--- src/rtl/seg7_hex_scroller.sv ---
// Multi-digit hex scroller: characters shift in over valid/ready, the newest one
// is revealed one segment per animation step, and all digits are scanned onto one bus.
module seg7_hex_scroller #(
    parameter int NUM_DIGITS = 4,
    parameter int SCAN_DIV   = 1000,
    parameter int STEP_TICKS = 1,
    parameter int ACTIVE_LOW = 0
) (
    input  logic                  clk,
    input  logic                  reset,
    input  logic                  frame_tick,
    input  logic                  anim_en,
    input  logic                  in_valid,
    output logic                  in_ready,
    input  logic [4:0]            in_char,
    output logic                  busy,
    output logic                  anim_done,
    output logic [6:0]            seg_out,
    output logic [NUM_DIGITS-1:0] dig_out
);

    localparam int CNT_W  = $clog2(SCAN_DIV);
    localparam int IDX_W  = ($clog2(NUM_DIGITS) > 1) ? $clog2(NUM_DIGITS) : 1;
    localparam int STEP_W = $clog2(STEP_TICKS + 1);

    localparam logic [CNT_W-1:0]      CNT_LAST  = CNT_W'(SCAN_DIV - 1);
    localparam logic [IDX_W-1:0]      IDX_LAST  = IDX_W'(NUM_DIGITS - 1);
    localparam logic [STEP_W-1:0]     STEP_LAST = STEP_W'(STEP_TICKS - 1);
    localparam logic [6:0]            SEG_POL   = {7{ACTIVE_LOW != 0}};
    localparam logic [NUM_DIGITS-1:0] DIG_POL   = {NUM_DIGITS{ACTIVE_LOW != 0}};

    typedef enum logic {
        IDLE,
        ANIM
    } state_t;

    state_t state, state_next;

    logic                  accept;
    logic                  step_done;
    logic                  reveal_last;
    logic [6:0]            digits [NUM_DIGITS];
    logic [6:0]            mask;
    logic [STEP_W-1:0]     step_cnt;
    logic [CNT_W-1:0]      scan_cnt;
    logic [IDX_W-1:0]      scan_idx;
    logic                  in_ready_q;
    logic                  busy_q;
    logic                  anim_done_q;
    logic [6:0]            seg_q;
    logic [NUM_DIGITS-1:0] dig_q;
    logic [6:0]            shown;
    logic [NUM_DIGITS-1:0] onehot;

    function automatic logic [6:0] decode(input logic [4:0] c);
        logic [6:0] s;
        if (c[4]) begin
            s = 7'h00;
        end else begin
            case (c[3:0])
                4'h0: s = 7'h3F;
                4'h1: s = 7'h06;
                4'h2: s = 7'h5B;
                4'h3: s = 7'h4F;
                4'h4: s = 7'h66;
                4'h5: s = 7'h6D;
                4'h6: s = 7'h7D;
                4'h7: s = 7'h07;
                4'h8: s = 7'h7F;
                4'h9: s = 7'h6F;
                4'hA: s = 7'h77;
                4'hB: s = 7'h7C;
                4'hC: s = 7'h39;
                4'hD: s = 7'h5E;
                4'hE: s = 7'h79;
                default: s = 7'h71;
            endcase
        end
        return s;
    endfunction

    always_ff @(posedge clk) begin
        if (reset) begin
            state <= IDLE;
        end else begin
            state <= state_next;
        end
    end

    always_comb begin
        state_next  = state;
        accept      = in_valid && in_ready_q;
        step_done   = 1'b0;
        reveal_last = 1'b0;
        case (state)
            IDLE: begin
                if (accept && anim_en) begin
                    state_next = ANIM;
                end
            end
            ANIM: begin
                if (frame_tick && step_cnt == STEP_LAST) begin
                    step_done = 1'b1;
                    // bits a..f already lit, so this step lights g and ends the reveal
                    if (mask[5]) begin
                        reveal_last = 1'b1;
                        state_next  = IDLE;
                    end
                end
            end
            default: state_next = IDLE;
        endcase
    end

    always_ff @(posedge clk) begin
        if (reset) begin
            mask        <= '1;
            step_cnt    <= '0;
            in_ready_q  <= 1'b0;
            busy_q      <= 1'b0;
            anim_done_q <= 1'b0;
            for (int unsigned i = 0; i < NUM_DIGITS; i++) begin
                digits[i] <= '0;
            end
        end else begin
            in_ready_q  <= (state_next == IDLE);
            busy_q      <= (state_next == ANIM);
            anim_done_q <= reveal_last;
            if (accept) begin
                for (int unsigned i = 1; i < NUM_DIGITS; i++) begin
                    digits[i] <= digits[i-1];
                end
                digits[0] <= decode(in_char);
                mask      <= anim_en ? '0 : '1;
                step_cnt  <= '0;
            end else if (state == ANIM && frame_tick) begin
                if (step_done) begin
                    step_cnt <= '0;
                    mask     <= {mask[5:0], 1'b1};
                end else begin
                    step_cnt <= step_cnt + 1'b1;
                end
            end
        end
    end

    always_comb begin
        shown = digits[scan_idx];
        if (scan_idx == '0) begin
            shown = digits[scan_idx] & mask;
        end
        onehot           = '0;
        onehot[scan_idx] = 1'b1;
    end

    always_ff @(posedge clk) begin
        if (reset) begin
            scan_cnt <= '0;
            scan_idx <= '0;
            seg_q    <= SEG_POL;
            dig_q    <= DIG_POL;
        end else begin
            if (scan_cnt == CNT_LAST) begin
                scan_cnt <= '0;
                scan_idx <= (scan_idx == IDX_LAST) ? '0 : scan_idx + 1'b1;
            end else begin
                scan_cnt <= scan_cnt + 1'b1;
            end
            seg_q <= shown ^ SEG_POL;
            dig_q <= onehot ^ DIG_POL;
        end
    end

    assign in_ready  = in_ready_q;
    assign busy      = busy_q;
    assign anim_done = anim_done_q;
    assign seg_out   = seg_q;
    assign dig_out   = dig_q;

endmodule
--- config.mk ---
export PLATFORM = asap7
export DESIGN_NAME = seg7_hex_scroller
export DESIGN_NICKNAME = d
export VERILOG_FILES = /design/src/rtl/seg7_hex_scroller.sv
export SDC_FILE = /design/constraint.sdc
export NUM_CORES = 1
export LEC_CHECK = 0
export BUFFER_PORTS_ARGS = -buffer_cell BUFx2_ASAP7_75t_R
export CAP_MARGIN = 20
export CORE_ASPECT_RATIO = 0.9
export CORE_UTILIZATION = 55
export CORNER = WC
export DETAILED_ROUTE_END_ITERATION = 8
export PLACE_DENSITY = 0.76
export SLEW_MARGIN = 20
export SYNTH_ARGS = -nofsm -noshare
export SYNTH_HDL_FRONTEND = slang
export SYNTH_SLANG_ARGS = --single-unit
--- constraint.sdc ---
# times in ps, capacitances in fF
create_clock -name clk -period 615 [get_ports clk]
set_input_delay 61.5 -clock clk [delete_from_list [all_inputs] [get_ports clk]]
set_output_delay 61.5 -clock clk [all_outputs]
set_load 5 [all_outputs]
Word level (Yosys, flattened, before mapping):

Memories as Yosys holds them, arrays and structs flattened. A register that Yosys moved wholly into a read port is not among the register bits.
Cells that the tools add are included.

* $add $sub $neg: 3
* order comparisons: 2
* eq/ne operators: 2
* multiplexer cells: 30
* bitwise gates (word level): 9
* reduce and logical (&&, ||, !) cells: 12

Operators with widths (count)
* $mux W7: 12
* $mux W1: 13
* $add A10 B1 Y10 const B: 1
* $eq A10 B10 Y1 const B: 1
* $and A7 B7 Y7: 1
* $mux W2: 3
* $logic_and A1 B1 Y1: 5
* $not A1 Y1: 4
* $or A1 B1 Y1: 4
* $reduce_bool A2 Y1: 2
* $reduce_or A2 Y1: 2
* $lt A2 B3 Y1 const B: 1
* $reduce_or A3 Y1: 1
* $add A2 B1 Y2 const B: 1
* $demux W1 S2: 1
* $eq A2 B2 Y1 const B: 1
* $ge A2 B1 Y1 const B: 1
* $logic_not A2 Y1: 1
* $pmux W1 S2: 1
* $reduce_and A2 Y1: 1
* $add A1 B1 Y1 const B: 1

* register bits: 34
* memory bits (writable): 28
* memory bits (read-only): 112
* input bits: 10
* output and inout bits: 14
* word-level logic and storage cells: 69
* memories kept: 2

Memory list
* (name not given): depth 16, bits a word 7, read ports 1, clocked after Yosys merged registers in 0, wr ports 0, RTL line 60 `case (c[3:0])`
* digits: depth 4, bits a word 7, read ports 4, clocked after Yosys merged registers in 1, wr ports 4, RTL line 42 `logic [6:0] digits [NUM_DIGITS];`

Depth between registers and ports, before layout:

Gate-level depths: netlist of the first run.

* depth after elaboration: 7
* gate-level depth with buffers: 6
* mapped depth without buffers: 4

Worst setup path after synthesis of the first run:

No wires, ideal clock.

* path type: flip-flop to flip-flop
* from: register scan_cnt[3]
* to: register scan_cnt[9]
* arrival: 331.0 ps
* data required time: 588.2 ps
* setup slack: 257.2 ps
* cell stages (with the launch flop): 6
* path buffers: 1
* period minus slack after synthesis: 357.8 ps
* path through: DFFHQNx1 > OR5x1 > OR3x1 > OAI21x1 > OA211x2 > BUFx6f

* cells in the longest elaborated chain, start to end: 2
* elaborated cells between the ends (all ways): 3
* classes of those cells: add/sub: 1; eq/ne: 1; reduce/logical: 1

RTL lines
* from (decl): RTL line 45 `logic [CNT_W-1:0] scan_cnt;`
* from (signal assigned): RTL line 167 `scan_cnt <= scan_cnt + 1'b1;`
* parallel branches: the longest is 2 deep, another holds $add A10 B1 Y10

Parallel ways; which one is timed is not known.
A chain may end at the register's enable or synchronous reset.

Final worst setup path of the first run:

* from: register in_ready_q (netlist: in_ready)
* to: output in_ready

RTL lines
* from (decl): RTL line 47 `logic in_ready_q;`
* from (signal assigned): RTL line 126 `in_ready_q <= (state_next == IDLE);`
* to (decl): RTL line 14 `output logic in_ready,`

No word-level cell between the ends.

==> metrics.txt, run 1 <==
Max Clk Rate=2140 MHz; floorplan die height=10.5 um; post-route total power=0.000194 W; number of buffers created by CTS=9; Routed Antenna Nets=0; data required time of the critical path=554 ps; cell seen most often among critical-path stages=BUFx2_ASAP7_75t_R; sequential share of power=54.4%; static power due to leakage=553 nW; Clock Power Share=32.8%; Congestion Overflow GR=0; switching share of power=24.5%; average vias per placed instance=6.44; final max-slew violation count=0; via count of the first global-routing pass=2383; post-synthesis cell count=372; Area growth, synth to finish=2.69%; worst voltage drop across the vdd grid=1.34 mV; total routing resource utilization after global routing=6.86%; core area=79.1 um2; starting density of the core=56.2%; combinational family with the most area after synthesis=compound AO/OA/AOI/OAI gates; Post-Syn Nets=382; ratio of cells with drive above 1 in the final layout=32.3%; maximum number of pins on one net before global-route repair=29; clock transition time at the flip-flop clock pins of the worst setup and hold paths=49 ps; gp weighted congestion=0.523; final-report hold violation count=0; area share of xor/xnor cells in the synthesized design=1.08%; CP Data Arrival Time=407 ps; Distinct cells, synth=24; Max Clock Skew=9.42 ps; Final #Nets=365; DRC violation count after routing=0; class of the tightest hold or removal check=input pin to flip-flop; unrepaired setup endpoints after global routing=false; final wirelength=658 um; post-placement worst setup slack=180 ps; Max Cap Violations=0; Filler cells=429; critical path launch point=in_ready; delay of the slowest cell on the worst path=136 ps; part of the power in combinational logic=12.8%; antenna fix cells=0; post-synthesis compound-gate area fraction=20.5%; total number of vias=2712; floorplan die width=11.5 um; fin worst setup slack=147 ps; Slew @ Worst Pin=199 ps; startpoint of the most critical hold path=reset; detailed-route wire length per cell=1.56 um; HPWL Detailed=492 um; chain of cells forming the critical path=INVx1, BUFx2, BUFx2; count of state elements after synthesis=64; number of top-level pins=24; cell type of the slowest stage on the worst timing path=DFFHQNx1_ASAP7_75t_R; CTS max path bufs=2; sink count of the clock tree=64; CTS tree=built; largest driver fanout on the critical path=12; worst rel slew slack=37.8%; area of the mapped netlist=44.5 um2; adder-cell area share of the yosys netlist=0.295%; Root Buffer Master=BUFx2_ASAP7_75t_R; Initial DRT Pass Iterations=4; global-route wire length before repair=1080 um; Setup-failing EPs final=0; setup_tns=0 ps; latest clock arrival within the worst-skew pair=93 ps; endpoint type of the worst setup path=output pin; Period Utilization, post-route=76.1%; drt first-iter violations=79; die area=121 um2; fraction of the mapped netlist area in simple logic gates=20.4%; internal cell power=0.000146 W; category of the most critical setup path=flip-flop to output pin; P per Cell Area=4260 nW/um2; Avg Synthesized Cell Area=0.120 um2; # rows=31; worst slack on hold paths=16.5 ps; outcome=complete, no violations; register area share after synthesis=42.0%; start of the worst register-to-register path=in_ready; power spent charging and discharging nets=0.0000476 W; number of warning messages in the yosys log=1; # H-tree levels=3; port bufs=23; type of origin of the critical path=flip-flop; final critical path time including I/O delays and setup=468 ps
## power by group through the flow
stage	clock network (W)	logic [W]	registers, W
3_3_place_gp	0	0.0000244	0.000110
5_1_grt	0.0000670	0.0000261	0.000106
6_report	0.0000638	0.0000248	0.000106
4_1_cts	0.0000641	0.0000247	0.000106
2_1_floorplan	0	0.0000248	0.000109
3_5_place_dp	0	0.0000246	0.000110
## cell usage after synthesis, drive strengths merged
master,instances,share of area [%]
AND2,16,3.3
AND3,14,2.8
AND4,4,0.92
AO21,18,3.5
AO221,6,2.0
AO32,7,1.8
AOI21,1,0.26
BUF,55,9.2
DFFHQN,64,42
INV,67,6.6
MAJ,1,0.29
NAND2,32,6.3
NOR2,3,0.59
OA211,46,12
OAI21,3,0.79
OR2,8,1.6
OR3,18,3.5
OR4,4,0.92
OR5,2,0.52
XNOR2,1,0.36
XOR2,2,0.72
## cell type report
cell class / instances / area (um2) / area share [%]
Inverter: 67 / 2.93 / 6.42
Tap cell: 62 / 1.81 / 3.96
Timing Repair Buffer: 27 / 1.97 / 4.31
Multi-Input combinational cell: 186 / 18.8 / 41.1
Sequential cell: 64 / 18.7 / 40.9
Clock inverter: 1 / 0.0729 / 0.160
Clock buffer: 14 / 1.46 / 3.19
## critical path, delay by kind of cell (launching register included)
| family | cells | cell delay, ps |
|---|---|---|
| flip-flops | 1 | 136 |
| buffers and inverters | 3 | 175 |
## timing repair
item,CTS,global route
endpoints found under the hold margin,1,0
hold buffers,1,0
setup buffers,0,0
resized for setup,0,0
## path summary, 6_finish.rpt
path	slack [ps]	endpoint	depth (start not counted)
worst max-delay path	147	in_ready	3
worst min-delay path	16	in_ready	3
worst max register to register	166	digits[0][0]	4
worst min register to register	94	dig_out[1]	1
## state kept, by name, summed over array words and instances, names as in the netlist, named ones only
signal,count
seg_out,7
scan_cnt,10
anim_done,1
in_ready,1
mask,7
scan_idx,2
digits,28
busy,1
dig_out,4
step_cnt,1
## layout by cell type, fill, tap and decap left out
| master | n |
|---|---|
| INVx3_ASAP7_75t_R | 1 |
| MAJx2_ASAP7_75t_R | 1 |
| AND2x2_ASAP7_75t_R | 15 |
| OR4x1_ASAP7_75t_R | 4 |
| BUFx10_ASAP7_75t_R | 3 |
| NOR2x1_ASAP7_75t_R | 3 |
| OAI21x1_ASAP7_75t_R | 3 |
| NAND2x1_ASAP7_75t_R | 32 |
| DFFHQNx1_ASAP7_75t_R | 64 |
| AO32x1_ASAP7_75t_R | 7 |
| BUFx2_ASAP7_75t_R | 37 |
| XOR2x2_ASAP7_75t_R | 2 |
| OR5x1_ASAP7_75t_R | 2 |
| AND2x4_ASAP7_75t_R | 1 |
| OR3x1_ASAP7_75t_R | 18 |
| OA211x2_ASAP7_75t_R | 46 |
| AND4x1_ASAP7_75t_R | 4 |
| BUFx4f_ASAP7_75t_R | 1 |
| AOI21x1_ASAP7_75t_R | 1 |
| OR2x2_ASAP7_75t_R | 8 |
| AO21x1_ASAP7_75t_R | 18 |
| AND3x1_ASAP7_75t_R | 14 |
| AO221x1_ASAP7_75t_R | 6 |
| XNOR2x2_ASAP7_75t_R | 1 |
| INVx1_ASAP7_75t_R | 67 |
## logic make-up (layout without fill, tap and decap cells)
family	after synthesis	in the layout
flip-flops	64	64
AO/OA/AOI/OAI	81	81
buffers and inverters	122	109
XOR/XNOR	3	3
adder cells (fa/ha/maj)	1	1
AND/OR/NAND/NOR	101	101
## stage by stage
step,utilization (%),std cells,instance area [um2]
6_report,57.8,421,45.7
3_3_place_gp,55.7,405,44.1
5_1_grt,57.8,421,45.7
2_1_floorplan,-,372,44.5
4_1_cts,57.8,421,45.7
3_5_place_dp,55.7,405,44.1
## per-layer routing
| layer | up-vias | track usage (%) | wire length, um |
|---|---|---|---|
| M6 | 0 | 0 | 0 |
| M3 | 117 | 11.6 | 279 |
| M7 | - | 0 | 0 |
| M4 | 20 | 2.23 | 49 |
| M2 | 1405 | 17.3 | 311 |
| M1 | 1170 | - | - |
| M5 | 0 | 2.68 | 16 |
Note: power is estimated with default switching activity, not from simulation.
==> run 2: changes to the inputs <==
--- a/config.mk
+++ b/config.mk
@@ -5,13 +5,14 @@
 export SDC_FILE = /design/constraint.sdc
 export NUM_CORES = 1
 export LEC_CHECK = 0
+export ABC_AREA = 1
 export BUFFER_PORTS_ARGS = -buffer_cell BUFx2_ASAP7_75t_R
 export CAP_MARGIN = 20
 export CORE_ASPECT_RATIO = 0.9
-export CORE_UTILIZATION = 55
+export CORE_UTILIZATION = 54
 export CORNER = WC
 export DETAILED_ROUTE_END_ITERATION = 8
-export PLACE_DENSITY = 0.76
+export PLACE_DENSITY = 0.77
 export SLEW_MARGIN = 20
 export SYNTH_ARGS = -nofsm -noshare
 export SYNTH_HDL_FRONTEND = slang
==> constraint.sdc (replaced) <==
# times in ps, capacitances in fF
create_clock -name clk -period 420 [get_ports clk]
set_input_delay 42 -clock clk [delete_from_list [all_inputs] [get_ports clk]]
set_output_delay 42 -clock clk [all_outputs]
set_load 5 [all_outputs]
==> metrics.txt, run 2 <==
unrepaired setup endpoints after global routing=false; HPWL Detailed=460 um; count of state elements after synthesis=64; # rows=32; M4 layer wire length in the routed design=35 um; Max Clock Skew=8.69 ps; post-synthesis cell count=351; Post-CTS Setup Repair Bufs=0; Biggest register=digits; CP Data Arrival Time=436 ps; endpoint type of the worst setup path=flip-flop; clock transition time at the flip-flop clock pins of the worst setup and hold paths=48 ps; average vias per placed instance=5.97; Slew @ Worst Pin=208 ps; Area growth, synth to finish=8.03%; library cell occupying the most area in the post-synthesis netlist=DFFHQNx1_ASAP7_75t_R; total routing resource utilization after global routing=6.68%; register area share after synthesis=40.1%; Max Clk Rate=2850 MHz; most instantiated library cell after synthesis=INVx1_ASAP7_75t_R; largest driver fanout on the critical path=9; setup_tns=0 ps; register-to-register setup slack=69 ps; P per Cell Area=5260 nW/um2; die area=127 um2; class of the tightest hold or removal check=input pin to flip-flop; static power due to leakage=577 nW; Max Cap Violations=0; flip-flop and latch area=18.7 um2; post-route M2 wirelength=275 um; Final #Nets=386; final wirelength=624 um; top library cells by usage in the layout, fill and taps aside=INVx1_ASAP7_75t_R, DFFHQNx1_ASAP7_75t_R, BUFx2_ASAP7_75t_R, NAND2x1_ASAP7_75t_R, OAI21x1_ASAP7_75t_R; via count of the first global-routing pass=2569; total number of vias=2656; Congestion Overflow GR=0; ys flop type=DFFHQNx1_ASAP7_75t_R; most common cell after layout, fill and taps aside=INVx1_ASAP7_75t_R; length in cells of the worst reg-to-reg path=4; Period Utilization, post-route=83.7%; worst rel slew slack=34.9%; final-report hold violation count=0; Avg Synthesized Cell Area=0.133 um2; antenna fix cells=0; sink count of the clock tree=64; global-route wire length before repair=1080 um; start of the worst register-to-register path=scan_cnt[0]; reg2reg end=scan_cnt[1]; category of the most critical setup path=flip-flop to flip-flop; worst slack on hold paths=8.83 ps; number of top-level pins=24; worst voltage drop across the vdd grid=1.99 mV; CTS max path bufs=2; CTS tree=built; number of buffers created by CTS=9; floorplan die height=10.8 um; latest clock arrival within the worst-skew pair=94 ps; flip-flop count of the largest register, all copies and words added=28; drt first-iter violations=34; # H-tree levels=3; Filler cells=459; final max-slew violation count=0; data required time of the critical path=505 ps; cell types with the largest area share after synthesis=DFFHQNx1_ASAP7_75t_R, NAND2x1_ASAP7_75t_R, AO22x2_ASAP7_75t_R, INVx1_ASAP7_75t_R, OAI21x1_ASAP7_75t_R; starting density of the core=55.4%; share of synthesized registers carrying an async set or reset=0%; gp weighted congestion=0.540; cell count of the worst hold path=3; Initial DRT Pass Iterations=2; top-area cell type share of the netlist area=40.1%; maximum number of pins on one net before global-route repair=29; Setup-failing EPs final=0; Regs by FF count=digits (28), scan_cnt (10); detailed-route wire length per cell=1.40 um; Distinct cells, synth=30; top cells by instance count after synthesis=INVx1_ASAP7_75t_R, DFFHQNx1_ASAP7_75t_R, NAND2x1_ASAP7_75t_R; Routed Antenna Nets=0; ratio of cells with drive above 1 in the final layout=30.4%; area of the mapped netlist=46.5 um2; DRC violation count after routing=0; type of origin of the critical path=flip-flop; port bufs=23; M3 Wirelength=291 um; startpoint of the most critical hold path=reset; number of warning messages in the yosys log=1; outcome=complete, no violations; Post-Syn Nets=361; multi-input combinational cell area=22.7 um2; Root Buffer Master=BUFx2_ASAP7_75t_R; final critical path time including I/O delays and setup=351 ps; core area=84.0 um2; floorplan die width=11.8 um
[run 2: changes by cell type after synthesis, sizes merged, moves of 7 or more]
cell / change
NOR2: +23
AOI211: +13
AOI21: +11
BUF: -38
OA211: -46
AO22: +22
AO32: -7
NAND2: +10
OR3: -16
OAI21: +21
OA21: +10
AO21: -7
[run 2: worst max-delay path by stage]
| stage | from | to |
|---|---|---|
| 6_report | scan_cnt[0] | scan_cnt[1] |
| 5_1_grt | scan_cnt[0] | scan_cnt[1] |
| 4_1_cts | scan_cnt[0] | scan_cnt[1] |
| 3_5_place_dp | scan_cnt[0] | scan_cnt[4] |
| 3_3_place_gp | scan_cnt[0] | scan_cnt[4] |
| 2_1_floorplan | scan_cnt[0] | scan_cnt[7] |
[run 2: cell families after synthesis]
kind of cell	count (synthesis)	synth area share [%]
and+or+nand+nor	104	22.7
AOI/OAI and AO/OA	92	25.0
xor gates and xnor gates	3	1.03
DFF	64	40.1
buffers and inverters	88	11.1
[run 2: layout make-up]
type,count,share of cell area (%)
clock buffer,14,2.47
tap,64,3.71
multi-input combinational,199,45.2
clock inverter,2,0.290
sequential,64,37.2
inverter,71,6.50
timing repair buffer,31,4.67
[run 2: report_power, final]
| group | internal, W | switching [W] |
|---|---|---|
| Sequential | 0.000146 | 0.00000286 |
| Combinational | 0.0000118 | 0.0000182 |
| Clock | 0.0000364 | 0.0000482 |
| Total | 0.000194 | 0.0000693 |
[run 2: layer usage]
| layer | global-route usage, % | share of wire (%) |
|---|---|---|
| M4 | 3.06 | 5.6 |
| M3 | 12.8 | 47 |
| M5 | 2.47 | 3.4 |
| M6 | 0 | 0 |
| M7 | 0 | 0 |
| M2 | 14.5 | 44 |
[run 2: critical path, stage by stage, from the launching register on]
cell	delay [ps]
DFFHQNx1_ASAP7_75t_R	116
NOR3x2_ASAP7_75t_R	45
NAND2x2_ASAP7_75t_R	32
OAI21x1_ASAP7_75t_R	101
NOR3x1_ASAP7_75t_R	46
[run 2: what timing repair did]
item	CTS	global route
hold buffers	4	0
hold endpoints to repair	8	0
resized for setup	0	0
setup endpoints to repair	0	0
[run 2: stage by stage]
step	setup WS (ps)	std cells	utilization (%)	power [W]	instance area (um2)
6_report	68.6	445	59.8	0.000264	50.2
5_1_grt	55.9	445	59.8	0.000272	50.2
4_1_cts	68.9	445	59.8	0.000266	50.2
3_5_place_dp	79.5	425	57.8	0.000185	48.6
3_3_place_gp	86.3	425	57.8	0.000185	48.6
2_1_floorplan	109	351	-	0.000182	46.5
==> run 3: changes to the inputs <==
--- a/config.mk
+++ b/config.mk
@@ -5,7 +5,7 @@
 export SDC_FILE = /design/constraint.sdc
 export NUM_CORES = 1
 export LEC_CHECK = 0
-export ABC_AREA = 1
+export ABC_AREA = 0
 export BUFFER_PORTS_ARGS = -buffer_cell BUFx2_ASAP7_75t_R
 export CAP_MARGIN = 20
 export CORE_ASPECT_RATIO = 0.9
==> constraint.sdc (replaced) <==
# times in ps, capacitances in fF
create_clock -name clk -period 295 [get_ports clk]
set_input_delay 29.5 -clock clk [delete_from_list [all_inputs] [get_ports clk]]
set_output_delay 29.5 -clock clk [all_outputs]
set_load 5 [all_outputs]
==> metrics.txt, run 3 (synthesis results as in run 1) <==
final wirelength=716 um; final max-slew violation count=0; sequential share of power=48.4%; Slew @ Worst Pin=114 ps; unrepaired setup endpoints after global routing=true; CP Data Arrival Time=406 ps; # rows=31; post-route total power=0.000452 W; Setup-failing EPs final=25; CTS tree=built; sink count of the clock tree=64; worst slack on hold paths=10.8 ps; drt first-iter violations=98; outcome=finished, violations left; Biggest register=digits; type of origin of the critical path=flip-flop; Area growth, synth to finish=13.9%; top library cells by usage in the layout, fill and taps aside=INVx1_ASAP7_75t_R, BUFx2_ASAP7_75t_R, DFFHQNx1_ASAP7_75t_R, OA211x2_ASAP7_75t_R, NAND2x1_ASAP7_75t_R; endpoint type of the worst setup path=flip-flop; data required time of the critical path=369 ps; latest clock arrival within the worst-skew pair=94 ps; total routing resource utilization after global routing=7.24%; Max Clk Rate=3010 MHz; via count of the first global-routing pass=2639; class of the tightest hold or removal check=input pin to flip-flop; setup_tns=-370 ps; # H-tree levels=3; detailed-route wire length per cell=1.54 um; total number of vias=2982; Initial DRT Pass Iterations=4; maximum number of pins on one net before global-route repair=29; Root Buffer Master=BUFx2_ASAP7_75t_R; part of the power in combinational logic=14.1%; Congestion Overflow GR=0; ratio of cells with drive above 1 in the final layout=41.3%; port bufs=23; static power due to leakage=658 nW; floorplan die width=11.6 um; HPWL Detailed=518 um; fin worst setup slack=-37.3 ps; final critical path time including I/O delays and setup=332 ps; final-report hold violation count=0; flip-flop count of the largest register, all copies and words added=28; starting density of the core=55.9%; average vias per placed instance=6.40; gp weighted congestion=0.526; global-route wire length before repair=1160 um; internal cell power=0.000345 W; worst voltage drop across the vdd grid=3.27 mV; number of buffers created by CTS=9; Clock Power Share=37.5%; power spent charging and discharging nets=0.000107 W; switching share of power=23.6%; failing checks=setup timing; number of top-level pins=24; floorplan die height=10.6 um; P per Cell Area=8920 nW/um2; Regs by FF count=digits (28), scan_cnt (10); die area=123 um2; Routed Antenna Nets=0; worst rel slew slack=64.5%; CTS max path bufs=2; Period Utilization, post-route=113%; DRC violation count after routing=0; Final #Nets=409; largest driver fanout on the critical path=3; Max Cap Violations=0; Max Clock Skew=9.29 ps; clock transition time at the flip-flop clock pins of the worst setup and hold paths=52 ps; category of the most critical setup path=flip-flop to flip-flop; core area=79.5 um2; antenna fix cells=0
run 3: area by class of cell:
type,count,area (um2)
Fill cell,398,28.9
Clock inverter,2,0.146
Tap cell,62,1.81
Timing Repair Buffer,71,6.08
Inverter,67,2.96
Sequential cell,64,18.7
Multi-Input combinational cell,186,19.1
Clock buffer,14,1.92
run 3: path summary, 6_finish.rpt:
| kind | start | end | slack (ps) | cells past startpoint |
|---|---|---|---|---|
| worst max-delay path | scan_cnt[8] | scan_idx[1] | -37 | 4 |
| worst min-delay path | in_char[0] | digits[0][2] | 11 | 3 |
| worst max register to register | scan_cnt[8] | scan_idx[1] | -37 | 4 |
| worst min register to register | scan_idx[1] | dig_out[1] | 90 | 1 |
run 3: critical path, cell delays in order, from the launching register on:
cell and delay [ps]:
DFFHQNx1_ASAP7_75t_R 91, OR3x1_ASAP7_75t_R 59, OR5x1_ASAP7_75t_R 83, XNOR2x2_ASAP7_75t_R 51, AND2x4_ASAP7_75t_R 28
run 3: per-stage QoR:
stage | utilization [%] | std cells | instance area [um2] | worst slack [ps]
2_1_floorplan | - | 372 | 44.8 | -60.1
3_3_place_gp | 58.4 | 432 | 46.5 | -31.9
3_5_place_dp | 58.4 | 432 | 46.5 | -35.9
4_1_cts | 62.4 | 458 | 49.6 | -37.0
5_1_grt | 63.7 | 466 | 50.7 | -48.8
6_report | 63.7 | 466 | 50.7 | -37.3
run 3: power by group through the flow:
stage	registers [W]	logic (W)	clock network, W
after floorplan	0.000228	0.0000521	0
after global placement	0.000228	0.0000560	0
after detailed placement	0.000228	0.0000566	0
after CTS	0.000219	0.0000596	0.000171
after global routing	0.000220	0.0000667	0.000178
final	0.000219	0.0000636	0.000170
run 3: repair_timing:
item                                    CTS  global route
hold buffers                              5             0
gates cloned                              0             1
setup buffers                             5             9
resized for setup                        12            17
pin swaps                                10            18
endpoints found under the hold margin    11             0
endpoints found under the setup margin   11            18
run 3: routing by layer:
layer  wire length [um]  global-route usage, %  vias up
M1                    -                      -     1259
M2                  292                   16.4     1554
M3                  346                   14.1      149
M4                   61                   2.85       20
M5                   16                   2.03        0
M6                    0                      0        0
M7                    0                      0        -
